**src/rtl/ternary_pkg.sv**
```systemverilog
`default_nettype none
// +------------------------------------------------------------------+
// | ternary_pkg                                                      |
// | Trit type, encodings and helpers shared by ternary blocks.       |
// | Rev 1.0 - initial release                                        |
// +------------------------------------------------------------------+
package ternary_pkg;

  typedef logic [1:0] trit_t;

  localparam trit_t TRIT_0   = 2'b00;
  localparam trit_t TRIT_1   = 2'b01;
  localparam trit_t TRIT_2   = 2'b10;
  localparam trit_t TRIT_ILL = 2'b11;

  function automatic logic trit_is_legal(input trit_t t);
    return (t != TRIT_ILL);
  endfunction

endpackage
`default_nettype wire

```
**src/rtl/ternary_ripple_inc.sv**
```systemverilog
`default_nettype none
// +------------------------------------------------------------------+
// | ternary_ripple_inc                                               |
// | Combinational N-trit ripple of half adders: count + inc.         |
// | Rev 1.0 - initial release                                        |
// +------------------------------------------------------------------+
module ternary_ripple_inc
  import ternary_pkg::*;
#(
  parameter int N_TRITS = 3
) (
  input  logic [2*N_TRITS-1:0] count,
  input  trit_t                inc,
  output logic [2*N_TRITS-1:0] sum,
  output logic                 carry_out
);

  logic [N_TRITS-1:0] w_carry;

  genvar k;
  generate
    for (k = 0; k < N_TRITS; k++) begin : g_stage
      trit_t w_addend;
      if (k == 0) begin : g_first
        assign w_addend = inc;
      end else begin : g_rest
        // Carry between trits is only ever 0 or 1.
        assign w_addend = {1'b0, w_carry[k-1]};
      end

      trit_half_adder u_ha (
        .a     (count[2*k +: 2]),
        .b     (w_addend),
        .sum   (sum[2*k +: 2]),
        .carry (w_carry[k])
      );
    end
  endgenerate

  assign carry_out = w_carry[N_TRITS-1];

endmodule
`default_nettype wire

```
**src/rtl/trit_half_adder.sv**
```systemverilog
`default_nettype none
// +------------------------------------------------------------------+
// | trit_half_adder                                                  |
// | Adds two trits: sum = (a+b) mod 3, carry = (a+b) div 3.          |
// | Rev 1.0 - initial release                                        |
// +------------------------------------------------------------------+
module trit_half_adder
  import ternary_pkg::*;
(
  input  trit_t a,
  input  trit_t b,
  output trit_t sum,
  output logic  carry
);

  logic [2:0] w_total;
  logic [2:0] w_wrapped;

  assign w_total   = {1'b0, a} + {1'b0, b};
  assign w_wrapped = w_total - 3'd3;

  always_comb begin
    sum   = w_total[1:0];
    carry = 1'b0;
    if (w_total >= 3'd3) begin
      sum   = w_wrapped[1:0];
      carry = 1'b1;
    end
  end

endmodule
`default_nettype wire

```
**src/rtl/ternary_accumulator.sv**
```systemverilog
`default_nettype none
// +------------------------------------------------------------------+
// | ternary_accumulator                                              |
// | N-trit accumulator with load, wrap/saturate and error pulses.    |
// | Rev 1.0 - initial release                                        |
// +------------------------------------------------------------------+
module ternary_accumulator
  import ternary_pkg::*;
#(
  parameter int N_TRITS  = 3,
  parameter int SATURATE = 0
) (
  input  logic                 clk,
  input  logic                 rst,
  input  logic                 en,
  input  logic [1:0]           inc,
  input  logic                 load,
  input  logic [2*N_TRITS-1:0] load_val,
  output logic [2*N_TRITS-1:0] count,
  output logic                 ovf,
  output logic                 err,
  output logic                 at_max
);

  localparam logic [2*N_TRITS-1:0] c_all_two = {N_TRITS{TRIT_2}};

  logic [2*N_TRITS-1:0] r_count;
  logic                 r_ovf;
  logic                 r_err;

  logic [2*N_TRITS-1:0] w_sum;
  logic                 w_carry;
  logic                 w_load_legal;
  logic [2*N_TRITS-1:0] w_count_nxt;
  logic                 w_ovf_nxt;
  logic                 w_err_nxt;

  ternary_ripple_inc #(
    .N_TRITS (N_TRITS)
  ) u_ripple (
    .count     (r_count),
    .inc       (inc),
    .sum       (w_sum),
    .carry_out (w_carry)
  );

  always_comb begin
    w_load_legal = 1'b1;
    for (int k = 0; k < N_TRITS; k++) begin
      if (!trit_is_legal(load_val[2*k +: 2])) w_load_legal = 1'b0;
    end
  end

  // Priority below reset: load > accumulate > hold.
  always_comb begin
    w_count_nxt = r_count;
    w_ovf_nxt   = 1'b0;
    w_err_nxt   = 1'b0;
    if (load) begin
      if (w_load_legal) w_count_nxt = load_val;
      else              w_err_nxt   = 1'b1;
    end else if (en) begin
      if (!trit_is_legal(inc)) begin
        w_err_nxt = 1'b1;
      end else begin
        w_ovf_nxt   = w_carry;
        w_count_nxt = (w_carry && (SATURATE != 0)) ? c_all_two : w_sum;
      end
    end
  end

  always_ff @(posedge clk) begin
    if (rst) begin
      r_count <= '0;
      r_ovf   <= 1'b0;
      r_err   <= 1'b0;
    end else begin
      r_count <= w_count_nxt;
      r_ovf   <= w_ovf_nxt;
      r_err   <= w_err_nxt;
    end
  end

  assign count  = r_count;
  assign ovf    = r_ovf;
  assign err    = r_err;
  assign at_max = (r_count == c_all_two);

endmodule
`default_nettype wire
```
**config.mk**
```make
export PLATFORM = asap7
export DESIGN_NAME = ternary_accumulator
export DESIGN_NICKNAME = d
export VERILOG_FILES = /design/src/rtl/ternary_pkg.sv /design/src/rtl/ternary_ripple_inc.sv /design/src/rtl/trit_half_adder.sv /design/src/rtl/ternary_accumulator.sv
export SDC_FILE = /design/constraint.sdc
export NUM_CORES = 1
export LEC_CHECK = 0
export BUFFER_PORTS_ARGS = -buffer_cell BUFx2_ASAP7_75t_R
export CAP_MARGIN = 5
export CORE_MARGIN = 1.2
export CORE_UTILIZATION = 36
export CORNER = BC
export CTS_CLUSTER_DIAMETER = 10
export CTS_CLUSTER_SIZE = 20
export DETAILED_ROUTE_END_ITERATION = 10
export PLACE_DENSITY = 0.72
export SKIP_LAST_GASP = 1
export SYNTH_ARGS = -nofsm -noshare
export SYNTH_HDL_FRONTEND = slang
export SYNTH_SLANG_ARGS = --single-unit
```
**constraint.sdc**
```tcl
# times in ps, capacitances in fF
create_clock -name clk -period 154 [get_ports clk]
set_input_delay 23.1 -clock clk [delete_from_list [all_inputs] [get_ports clk]]
set_output_delay 23.1 -clock clk [all_outputs]
set_load 2 [all_outputs]
```
==> metrics, run 1 <==
#FFs+latches synth 8; Max Cap Viol 0; Reg area 2.347 um^2; Layout Skew 1.468 ps; post-DP HPWL 207.5 um; minimum clock period 175.6 ps; routability cong. 0.4785; # DRC 0; Overflow after GRT 0; CTS buffer count 3; clock power share 0.198; Chip Width 7.720 um; CP arrival 152 ps; Die Area 59.60 um^2; P_sw 0.09235 mW; Setup CP Type flip-flop to output pin; yosys warns 1; Synth Cell Area 10.19 um^2; Fin. Hold Viols 0; placed cell area 14.10 um^2; Max stage delay on crit path 50 ps; CP startpoint kind flip-flop; GRT Overall Usage 0.05553; failing checks negative setup slack; critical path cell sequence INVx6 -> BUFx6f -> AND4x1 -> AND3x1 -> BUFx3; Slew headroom 0.8984; Leak 9.953 nW; # H-tree levels 1; CTS tree done; ANT cells 0; overall power 0.2774 mW; power per cell area 18720 mW/mm^2; sequential share of the synthesized area 0.2289; Die H 7.720 um; hold_ws 4.683 ps; root buffer cell BUFx2; Req. time, crit path 131 ps; detailed-route wire length per cell 1.551 um; Sw Ratio 0.3329; Final ANT Viol Nets 0; maximum VDD drop 7.361 mV; Final Setup Violations 8; Post-CTS Hold Fix Bufs 0; Mean Syn Cell Area 0.1171 um^2; Gate Count Post-Synth 87; most common flop cell mapped by yosys DFFHQNx1; design area 14.81 um^2; final worst setup slack -21.59 ps; RSZ-0062 raised after global routing yes; DRT Wirelength 259 um; Reg clk slew, reported paths 13 ps; Int Pwr 0.1850 mW; Tcrit/Tclk final 1.140; nets 143; first-pass iteration count of the detailed router 2; area grow syn2layout 45.36%; Syn Nets 99; async set or reset register ratio after synthesis 0; CP endpoint kind output pin; Starting Density 0.3793; slowest CP cell DFFHQNx2; vias per cell 5.958; I/O Pins 21; first-pass GRT wire length 426 um; CTS Buffer Depth 2; Clk Latency, worst-skew pair 28 ps; FILL cells 163; via count 995; outcome complete, but fails checks; worst-margin pin slew 32.53 ps; Comb pwr share 0.462; num rows 19; Core ar. 26.87 um^2; largest net degree at the start of global routing 8; initial DRC count 22; Worst Path Max Fanout 2; Reg power frac 0.340; Slew Viols, Final 0; fmax 5.695 GHz; share of cells above drive strength 1 0.6047; Hold Path Class input port to flip-flop; number of global-route vias before repair 972; Synth cell types 32; Clock Sinks 8; PortBufs 20; Multi-input gate area 6.736 um^2
final cells by class:
class	count	share of cell area
tap	38	0.07480
clock buffer	3	0.01476
timing repair buffer	43	0.2470
multi-input combinational	61	0.4547
sequential	8	0.1585
inverter	14	0.05020
path summary, 6_finish.rpt:
check / start / slack [ps] / depth (start not counted) / endpoint
max: count[1]$_SDFFE_PP0P_ / -22 / 5 / at_max
min: rst / 5 / 2 / count[3]$_SDFFE_PP0P_
max reg2reg: count[1]$_SDFFE_PP0P_ / -19 / 6 / count[4]$_SDFFE_PP0P_
min reg2reg: count[5]$_SDFFE_PP0P_ / 54 / 2 / ovf$_SDFF_PP0_
cell usage in the layout, fill, tap and decap left out, types with 2 or more instances in the layout:
cell,synthesis,final
OR4x1,2,2
INVx2,3,4
AO21x1,6,6
OA21x2,8,8
AND2x2,3,2
INVx1,10,9
AO32x1,3,3
OR3x1,5,5
OA211x2,7,7
AND2x4,2,3
BUFx3,0,21
BUFx2,1,22
NAND2x1,2,2
DFFHQNx1,8,7
AND3x1,6,6
BUFx6f,2,3
NOR2x1,3,3
synthesized netlist by cell type, types with 2 or more instances:
library cell / number / share of area
INVx1: 10 / 0.043
DFFHQNx1: 8 / 0.23
OA21x2: 8 / 0.080
OA211x2: 7 / 0.080
AND3x1: 6 / 0.052
AO21x1: 6 / 0.052
OR3x1: 5 / 0.043
AND2x2: 3 / 0.026
AO32x1: 3 / 0.034
INVx2: 3 / 0.017
NOR2x1: 3 / 0.026
AND2x4: 2 / 0.029
BUFx6f: 2 / 0.029
NAND2x1: 2 / 0.017
OR4x1: 2 / 0.020
critical path, delay by kind of cell, from the launching register on:
kind	cells	cell delay, ps
DFF	1	50
and+or+nand+nor	2	39
buffers and inverters	3	34
metrics by stage:
stage               setup WS, ps  TNS, ps  utilization  cells
global placement          -5.690   -19.61       0.5247    160
global route              -27.10   -136.8       0.5513    167
finish                    -21.59   -115.1       0.5513    167
CTS                       -21.66   -110.8       0.5480    166
detailed placement        -8.022   -31.85       0.5247    160
floorplan                 -2.906   -5.126            -     87
cell families (layout without fill, tap and decap cells):
group	count (synthesis)	count (layout)	share of synthesized area
buffers and inverters	18	60	0.1159
flip-flops	8	8	0.2289
XOR/XNOR	1	1	0.01574
AND/OR/NAND/NOR	27	27	0.2561
AO/OA/AOI/OAI	33	33	0.3834
layer usage:
layer / routed length [um] / share of wire / track usage / up-vias
M1: - / - / - / 404
M2: 96 / 0.37 / 0.1152 / 516
M3: 129 / 0.50 / 0.1149 / 64
M4: 23 / 0.089 / 0.02311 / 11
M5: 9 / 0.035 / 0.01652 / 0
M6: 0 / 0 / 0 / 0
M7: 0 / 0 / 0 / -
timing repair:
item,CTS,global route
resized for setup,5,0
setup endpoints to repair,5,8
pin swaps,7,6
setup buffers,3,1
registers in the layout (all words and copies together), names as in the netlist:
register  cells
count         6
err           1
ovf           1
power by group through the flow:
| stage | Combinational [mW] | Sequential (mW) | Clock (mW) |
|---|---|---|---|
| 6_report | 0.128 | 0.0942 | 0.0550 |
| 3_5_place_dp | 0.120 | 0.0965 | 0 |
| 4_1_cts | 0.126 | 0.0941 | 0.0556 |
| 5_1_grt | 0.133 | 0.0945 | 0.0591 |
| 2_1_floorplan | 0.0817 | 0.0952 | 0 |
| 3_3_place_gp | 0.119 | 0.0965 | 0 |
Note: power is estimated with default switching activity, not from simulation.
==> run 2: changes to the inputs <==
--- a/config.mk
+++ b/config.mk
@@ -8,12 +8,12 @@
 export BUFFER_PORTS_ARGS = -buffer_cell BUFx2_ASAP7_75t_R
 export CAP_MARGIN = 5
 export CORE_MARGIN = 1.2
-export CORE_UTILIZATION = 36
+export CORE_UTILIZATION = 28
 export CORNER = BC
 export CTS_CLUSTER_DIAMETER = 10
 export CTS_CLUSTER_SIZE = 20
 export DETAILED_ROUTE_END_ITERATION = 10
-export PLACE_DENSITY = 0.72
+export PLACE_DENSITY = 0.62
 export SKIP_LAST_GASP = 1
 export SYNTH_ARGS = -nofsm -noshare
 export SYNTH_HDL_FRONTEND = slang
==> run 2 against run 1 <==
  * The run still ends with negative setup slack unresolved
  * Cell count grew 4.8%
  * Final area up 4.5%
  * Sequential cell count did not move
  * Register-to-register slack improved by 3 ps
  * Critical path depth is 1 higher
  * First-iteration DRC count unchanged
  * Power increased by 3.7%
  * Via count grew 1.7%
  * Wire length increased by 3.9%
  * Sequential power decreased by 0.6%
  * Non-clock buffer count up 4
  * Die area increased by 19%
  * Critical endpoint unchanged
  * Highest routed layer unchanged
==> metrics, run 2 (synthesis gave the netlist of run 1 again) <==
power per cell area 18580 mW/mm^2 (was 18720 mW/mm^2); area grow syn2layout 51.94% (was 45.36%); CP startpoint kind flip-flop (unchanged); placed cell area 14.39 um^2 (was 14.10 um^2); R2R depth 7 (was 6); Req. time, crit path 131 ps (about the same); Die Area 71.12 um^2 (was 59.60 um^2); Reg power frac 0.325 (was 0.340); delay-heaviest family, CP buffers and inverters (was flip-flops); Tcrit/Tclk final 1.146 (was 1.140); GRT Overall Usage 0.05001 (was 0.05553); Max stage delay on crit path 37 ps (was 50 ps); post-DP HPWL 210.1 um (was 207.5 um); most frequent cells in the layout 23 x BUFx3, 20 x BUFx2, 9 x INVx1 (was 22 x BUFx2, 21 x BUFx3, 9 x INVx1); detailed-route wire length per cell 1.537 um (was 1.551 um); Fin. Hold Viols 0 (unchanged); Leak 10.51 nW (was 9.953 nW); Final Non-Filler Cells 175 (was 167); Reg clk slew, reported paths 12 ps (was 13 ps); CP bufs+invs 4 (was 3); Hold Path Class input port to flip-flop (unchanged); first-pass GRT wire length 450 um (was 426 um); clock power share 0.185 (was 0.198); # DRC 0 (unchanged); routability cong. 0.4837 (was 0.4785); first-pass iteration count of the detailed router 2 (unchanged); number of global-route vias before repair 972 (unchanged); DRT Wirelength 269 um (was 259 um); Max Cap Viol 0 (unchanged); Overflow after GRT 0 (unchanged); vias per cell 5.783 (was 5.958); root buffer cell BUFx2 (unchanged); Setup CP Type flip-flop to output pin (unchanged); Final Setup Violations 8 (unchanged); CP endpoint kind output pin (unchanged); worst slack, placed -5.884 ps (was -8.022 ps); Comb pwr share 0.489 (was 0.462); worst reg2reg endpoint count[4]$_SDFFE_PP0P_ (unchanged); via count 1012 (was 995); critical path cell sequence BUFx6f -> INVx6 -> BUFx4f -> AND4x1 -> AND3x1 -> BUFx3 (was INVx6 -> BUFx6f -> AND4x1 -> AND3x1 -> BUFx3); R2R Setup Slk -16 ps (was -19 ps); worst-margin pin slew 44.90 ps (was 32.53 ps); final core occ 0.4597 (was 0.5513); Clk Latency, worst-skew pair 28 ps (about the same); FILL cells 184 (was 163); Die H 8.433 um (was 7.720 um); nets 147 (was 143); Int Pwr 0.1940 mW (was 0.1850 mW); maximum VDD drop 3.448 mV (was 7.361 mV); most common cell after layout, fill and taps aside BUFx3 (was BUFx2); Starting Density 0.3026 (was 0.3793); final worst setup slack -22.49 ps (was -21.59 ps); Inst Count DP 166 (was 160); largest net degree at the start of global routing 9 (was 8); Post-CTS Hold Fix Bufs 0 (unchanged); Chip Width 8.433 um (was 7.720 um); PortBufs 20 (unchanged); minimum clock period 176.5 ps (was 175.6 ps); Worst Path Max Fanout 3 (was 2); initial DRC count 22 (unchanged); Largest register FFs 6 (unchanged); Sw Ratio 0.3257 (was 0.3329); Final ANT Viol Nets 0 (unchanged); design area 15.48 um^2 (was 14.81 um^2); failing checks negative setup slack (unchanged); CTS buffer count 3 (unchanged); fmax 5.666 GHz (was 5.695 GHz); slowest CP cell DFFHQNx1 (was DFFHQNx2); Core ar. 33.68 um^2 (was 26.87 um^2); P_sw 0.09371 mW (was 0.09235 mW); Clock Sinks 8 (unchanged); RSZ-0062 raised after global routing yes (unchanged); CTS tree done (unchanged); CP arrival 153 ps (was 152 ps); Layout Skew 1.664 ps (was 1.468 ps); I/O Pins 21 (unchanged); # H-tree levels 1 (unchanged); ANT cells 0 (unchanged); hold path depth 2 (unchanged); share of cells above drive strength 1 0.6165 (was 0.6047); Critical R2R Launch count[1]$_SDFFE_PP0P_ (unchanged); Slew headroom 0.8597 (was 0.8984); hold_sp rst (unchanged); final setup TNS -79.38 ps (was -115.1 ps); CTS Buffer Depth 2 (unchanged); Min-Delay Endpoint count[3]$_SDFFE_PP0P_ (unchanged); outcome complete, but fails checks (unchanged); Slew Viols, Final 0 (unchanged); num rows 21 (was 19)
## run 2: cell count changes in the layout (fill, tap and decap cells not counted), sizes merged
cell	delta
BUF	+4
## run 2: per-layer routing
metal  wire (um)  share of wire  global-route usage  vias to the layer above
M1             -              -                   -                      412
M2           116           0.43              0.1168                      538
M3           115           0.43             0.09133                       52
M4            29           0.11             0.01968                       10
M5             7          0.026             0.01742                        0
M6             0              0                   0                        0
M7             0              0                   0                        -
## run 2: how the worst max path moves through the flow
stage | start | endpoint | slack (ps) | cells after the start
finish | count[1]$_SDFFE_PP0P_ | at_max | -22 | 6
CTS | count[3]$_SDFFE_PP0P_ | at_max | -21 | 6
global placement | count[1]$_SDFFE_PP0P_ | count[4]$_SDFFE_PP0P_ | -4 | 6
global route | count[3]$_SDFFE_PP0P_ | at_max | -27 | 6
floorplan | count[1]$_SDFFE_PP0P_ | count[4]$_SDFFE_PP0P_ | -3 | 6
detailed placement | inc[1] | count[5]$_SDFFE_PP0P_ | -6 | 6
## run 2: area by class of cell
class,instances,area (um^2),area share
Inverter,14,0.7727,0.04991
Timing Repair Buffer,47,4.243,0.2740
Tap cell,42,1.225,0.07910
Clock buffer,3,0.2187,0.01412
Sequential cell,8,2.333,0.1507
Multi-Input combinational cell,61,6.692,0.4322
## run 2: what timing repair did
action	4_1_cts	5_1_grt
gates resized for setup	5	9
endpoints found under the setup margin	2	9
pin swaps	2	8
setup buffers	4	2
## run 2: per-stage QoR
stage	total power [mW]	hold WS, ps
5_1_grt	0.2979	5.364
6_report	0.2877	5.194
3_5_place_dp	0.2203	35.67
4_1_cts	0.2794	5.780
2_1_floorplan	0.1769	19.78
3_3_place_gp	0.2201	35.83
## run 2: worst register-to-register path: stages (launching register included)
cell      delay (ps)
DFFHQNx1          39
BUFx6f            15
INVx6              6
BUFx6f            13
AO211x2           18
AO221x1           27
OA211x2           31
OA21x2            17
## run 2: power by group through the flow
stage | Sequential, mW | Combinational [mW] | Clock [mW]
floorplan | 0.0952 | 0.0817 | 0
global placement | 0.0958 | 0.124 | 0
detailed placement | 0.0956 | 0.125 | 0
CTS | 0.0935 | 0.133 | 0.0529
global route | 0.0941 | 0.147 | 0.0567
finish | 0.0936 | 0.141 | 0.0533
==> run 3: changes to the inputs <==
--- a/config.mk
+++ b/config.mk
@@ -7,13 +7,15 @@
 export LEC_CHECK = 0
 export BUFFER_PORTS_ARGS = -buffer_cell BUFx2_ASAP7_75t_R
 export CAP_MARGIN = 5
+export CELL_PAD_IN_SITES_DETAIL_PLACEMENT = 0
+export CELL_PAD_IN_SITES_GLOBAL_PLACEMENT = 1
 export CORE_MARGIN = 1.2
 export CORE_UTILIZATION = 28
 export CORNER = BC
 export CTS_CLUSTER_DIAMETER = 10
 export CTS_CLUSTER_SIZE = 20
 export DETAILED_ROUTE_END_ITERATION = 10
-export PLACE_DENSITY = 0.62
+export PLACE_DENSITY = 0.74
 export SKIP_LAST_GASP = 1
 export SYNTH_ARGS = -nofsm -noshare
 export SYNTH_HDL_FRONTEND = slang
==> run 3 against run 2 <==
  * The run still ends with negative setup slack unresolved
  * Global-route usage decreased by 0.25 points
  * Register-to-register slack better by 3 ps
  * Cell count fell by 2.9%
  * Wire length decreased by 2.2%
  * Largest cell class unchanged
  * Largest power group unchanged
  * Highest routed layer unchanged
==> metrics, run 3 (synthesis gave the netlist of run 1 again) <==
ANT cells 0 (unchanged); CP endpoint kind output pin (unchanged); number of global-route vias before repair 930 (was 972); most frequent cells in the layout 22 x BUFx2, 21 x BUFx3, 9 x INVx1 (was 23 x BUFx3, 20 x BUFx2, 9 x INVx1); maximum VDD drop 3.217 mV (was 3.448 mV); Clk Latency, worst-skew pair 28 ps (about the same); I/O Pins 21 (unchanged); delay-heaviest family, CP flip-flops (was buffers and inverters); GRT Overall Usage 0.04755 (was 0.05001); M2 Wirelength 107 um (was 116 um); # DRC 0 (unchanged); PortBufs 20 (unchanged); Chip Width 8.433 um (unchanged); share of cells above drive strength 1 0.6016 (was 0.6165); CTS tree done (unchanged); Leak 9.585 nW (was 10.51 nW); first-pass iteration count of the detailed router 4 (was 2); Die H 8.433 um (unchanged); post-DP HPWL 212.1 um (was 210.1 um); WL M3 119 um (was 115 um); most common cell after layout, fill and taps aside BUFx2 (was BUFx3); routability cong. 0.4772 (was 0.4837); fmax 5.694 GHz (was 5.666 GHz); Starting Density 0.3026 (unchanged); CP bufs+invs 3 (was 4); worst slack, placed -9.220 ps (was -5.884 ps); CP startpoint kind flip-flop (unchanged); root buffer cell BUFx2 (unchanged); WL M4 26 um (was 29 um); worst-margin pin slew 36.21 ps (was 44.90 ps); critical path cell sequence INVx6 -> BUFx6f -> AND4x1 -> AND3x1 -> BUFx3 (was BUFx6f -> INVx6 -> BUFx4f -> AND4x1 -> AND3x1 -> BUFx3); CTS Buffer Depth 2 (unchanged); Fin. Hold Viols 0 (unchanged); final worst setup slack -21.64 ps (was -22.49 ps); Final Setup Violations 9 (was 8); Die Area 71.12 um^2 (unchanged); Reg power frac 0.348 (was 0.325); Sw Ratio 0.3335 (was 0.3257); Worst Path Max Fanout 2 (was 3); P_sw 0.09147 mW (was 0.09371 mW); outcome complete, but fails checks (unchanged); # H-tree levels 1 (unchanged); final core occ 0.4364 (was 0.4597); Setup CP Type flip-flop to output pin (unchanged); Tcrit/Tclk final 1.140 (was 1.146); initial DRC count 19 (was 22); Clock Sinks 8 (unchanged); Hold Path Class input port to flip-flop (unchanged); Slew Viols, Final 0 (unchanged); Core ar. 33.68 um^2 (unchanged); Max Cap Viol 0 (unchanged); nets 142 (was 147); power per cell area 18660 mW/mm^2 (was 18580 mW/mm^2); Largest register FFs 6 (unchanged); slowest CP cell DFFHQNx2 (was DFFHQNx1); Req. time, crit path 131 ps (about the same); CTS buffer count 3 (unchanged); Post-CTS Hold Fix Bufs 0 (unchanged); via count 1015 (was 1012); num rows 21 (unchanged); failing checks negative setup slack (unchanged); detailed-route wire length per cell 1.547 um (was 1.537 um); CP arrival 153 ps (about the same); Overflow after GRT 0 (unchanged); Int Pwr 0.1828 mW (was 0.1940 mW); first-pass GRT wire length 417 um (was 450 um); largest net degree at the start of global routing 8 (was 9); DRT Wirelength 263 um (was 269 um); RSZ-0062 raised after global routing yes (unchanged); Layout Skew 1.321 ps (was 1.664 ps); Reg clk slew, reported paths 12 ps (about the same); clock power share 0.201 (was 0.185); Comb pwr share 0.451 (was 0.489); area grow syn2layout 44.21% (was 51.94%); Final ANT Viol Nets 0 (unchanged); minimum clock period 175.6 ps (was 176.5 ps); Max stage delay on crit path 50 ps (was 37 ps); vias per cell 5.971 (was 5.783); Slew headroom 0.8868 (was 0.8597)
## run 3: cell count changes in the layout (fill, tap and decap cells not counted), sizes merged
cell	before	now
BUF	50	45
## run 3: final timing paths
kind	end	slack, ps	depth (start not counted)	from
worst max register to register	count[4]$_SDFFE_PP0P_	-13	6	count[1]$_SDFFE_PP0P_
worst max-delay path	at_max	-22	5	count[1]$_SDFFE_PP0P_
worst min register to register	ovf$_SDFF_PP0_	54	2	count[5]$_SDFFE_PP0P_
worst min-delay path	count[3]$_SDFFE_PP0P_	4	2	rst
## run 3: routing by layer
layer / global-route usage / share of wire
M5: 0.01991 / 0.038
M4: 0.02087 / 0.099
M7: 0 / 0
M3: 0.08536 / 0.45
M6: 0 / 0
M2: 0.1082 / 0.41
## run 3: stage by stage
| step | instances | area, um^2 | power, mW | hold WS (ps) | setup TNS, ps |
|---|---|---|---|---|---|
| after global routing | 170 | 14.70 | 0.2861 | 3.895 | -111.9 |
| after CTS | 170 | 14.70 | 0.2765 | 3.829 | -77.33 |
| after floorplan | 87 | 10.24 | 0.1769 | 19.78 | -5.126 |
| after global placement | 163 | 14.01 | 0.2139 | 35.05 | -21.19 |
| final | 170 | 14.70 | 0.2743 | 4.341 | -78.98 |
| after detailed placement | 163 | 14.01 | 0.2136 | 35.53 | -24.73 |
## run 3: timing repair
action / in CTS / in global routing
setup endpoints to repair: 5 / 9
hold endpoints to repair: 0 / 0
gates cloned: 0 / 0
setup buffers: 4 / 0
gates resized for setup: 5 / 0
pin swaps: 8 / 0
## run 3: cell type report
type	count	area [um^2]
clock buffer	3	0.2187
fill	187	18.98
inverter	14	0.7436
multi-input combinational	61	6.678
sequential	8	2.347
tap	42	1.225
timing repair buffer	42	3.485
## run 3: power groups by stage
stage / sequential (mW) / combinational [mW] / clock (mW)
after floorplan: 0.0952 / 0.0817 / 0
after global routing: 0.0957 / 0.130 / 0.0609
after global placement: 0.0977 / 0.116 / 0
after detailed placement: 0.0976 / 0.116 / 0
final: 0.0953 / 0.124 / 0.0551
after CTS: 0.0952 / 0.124 / 0.0575
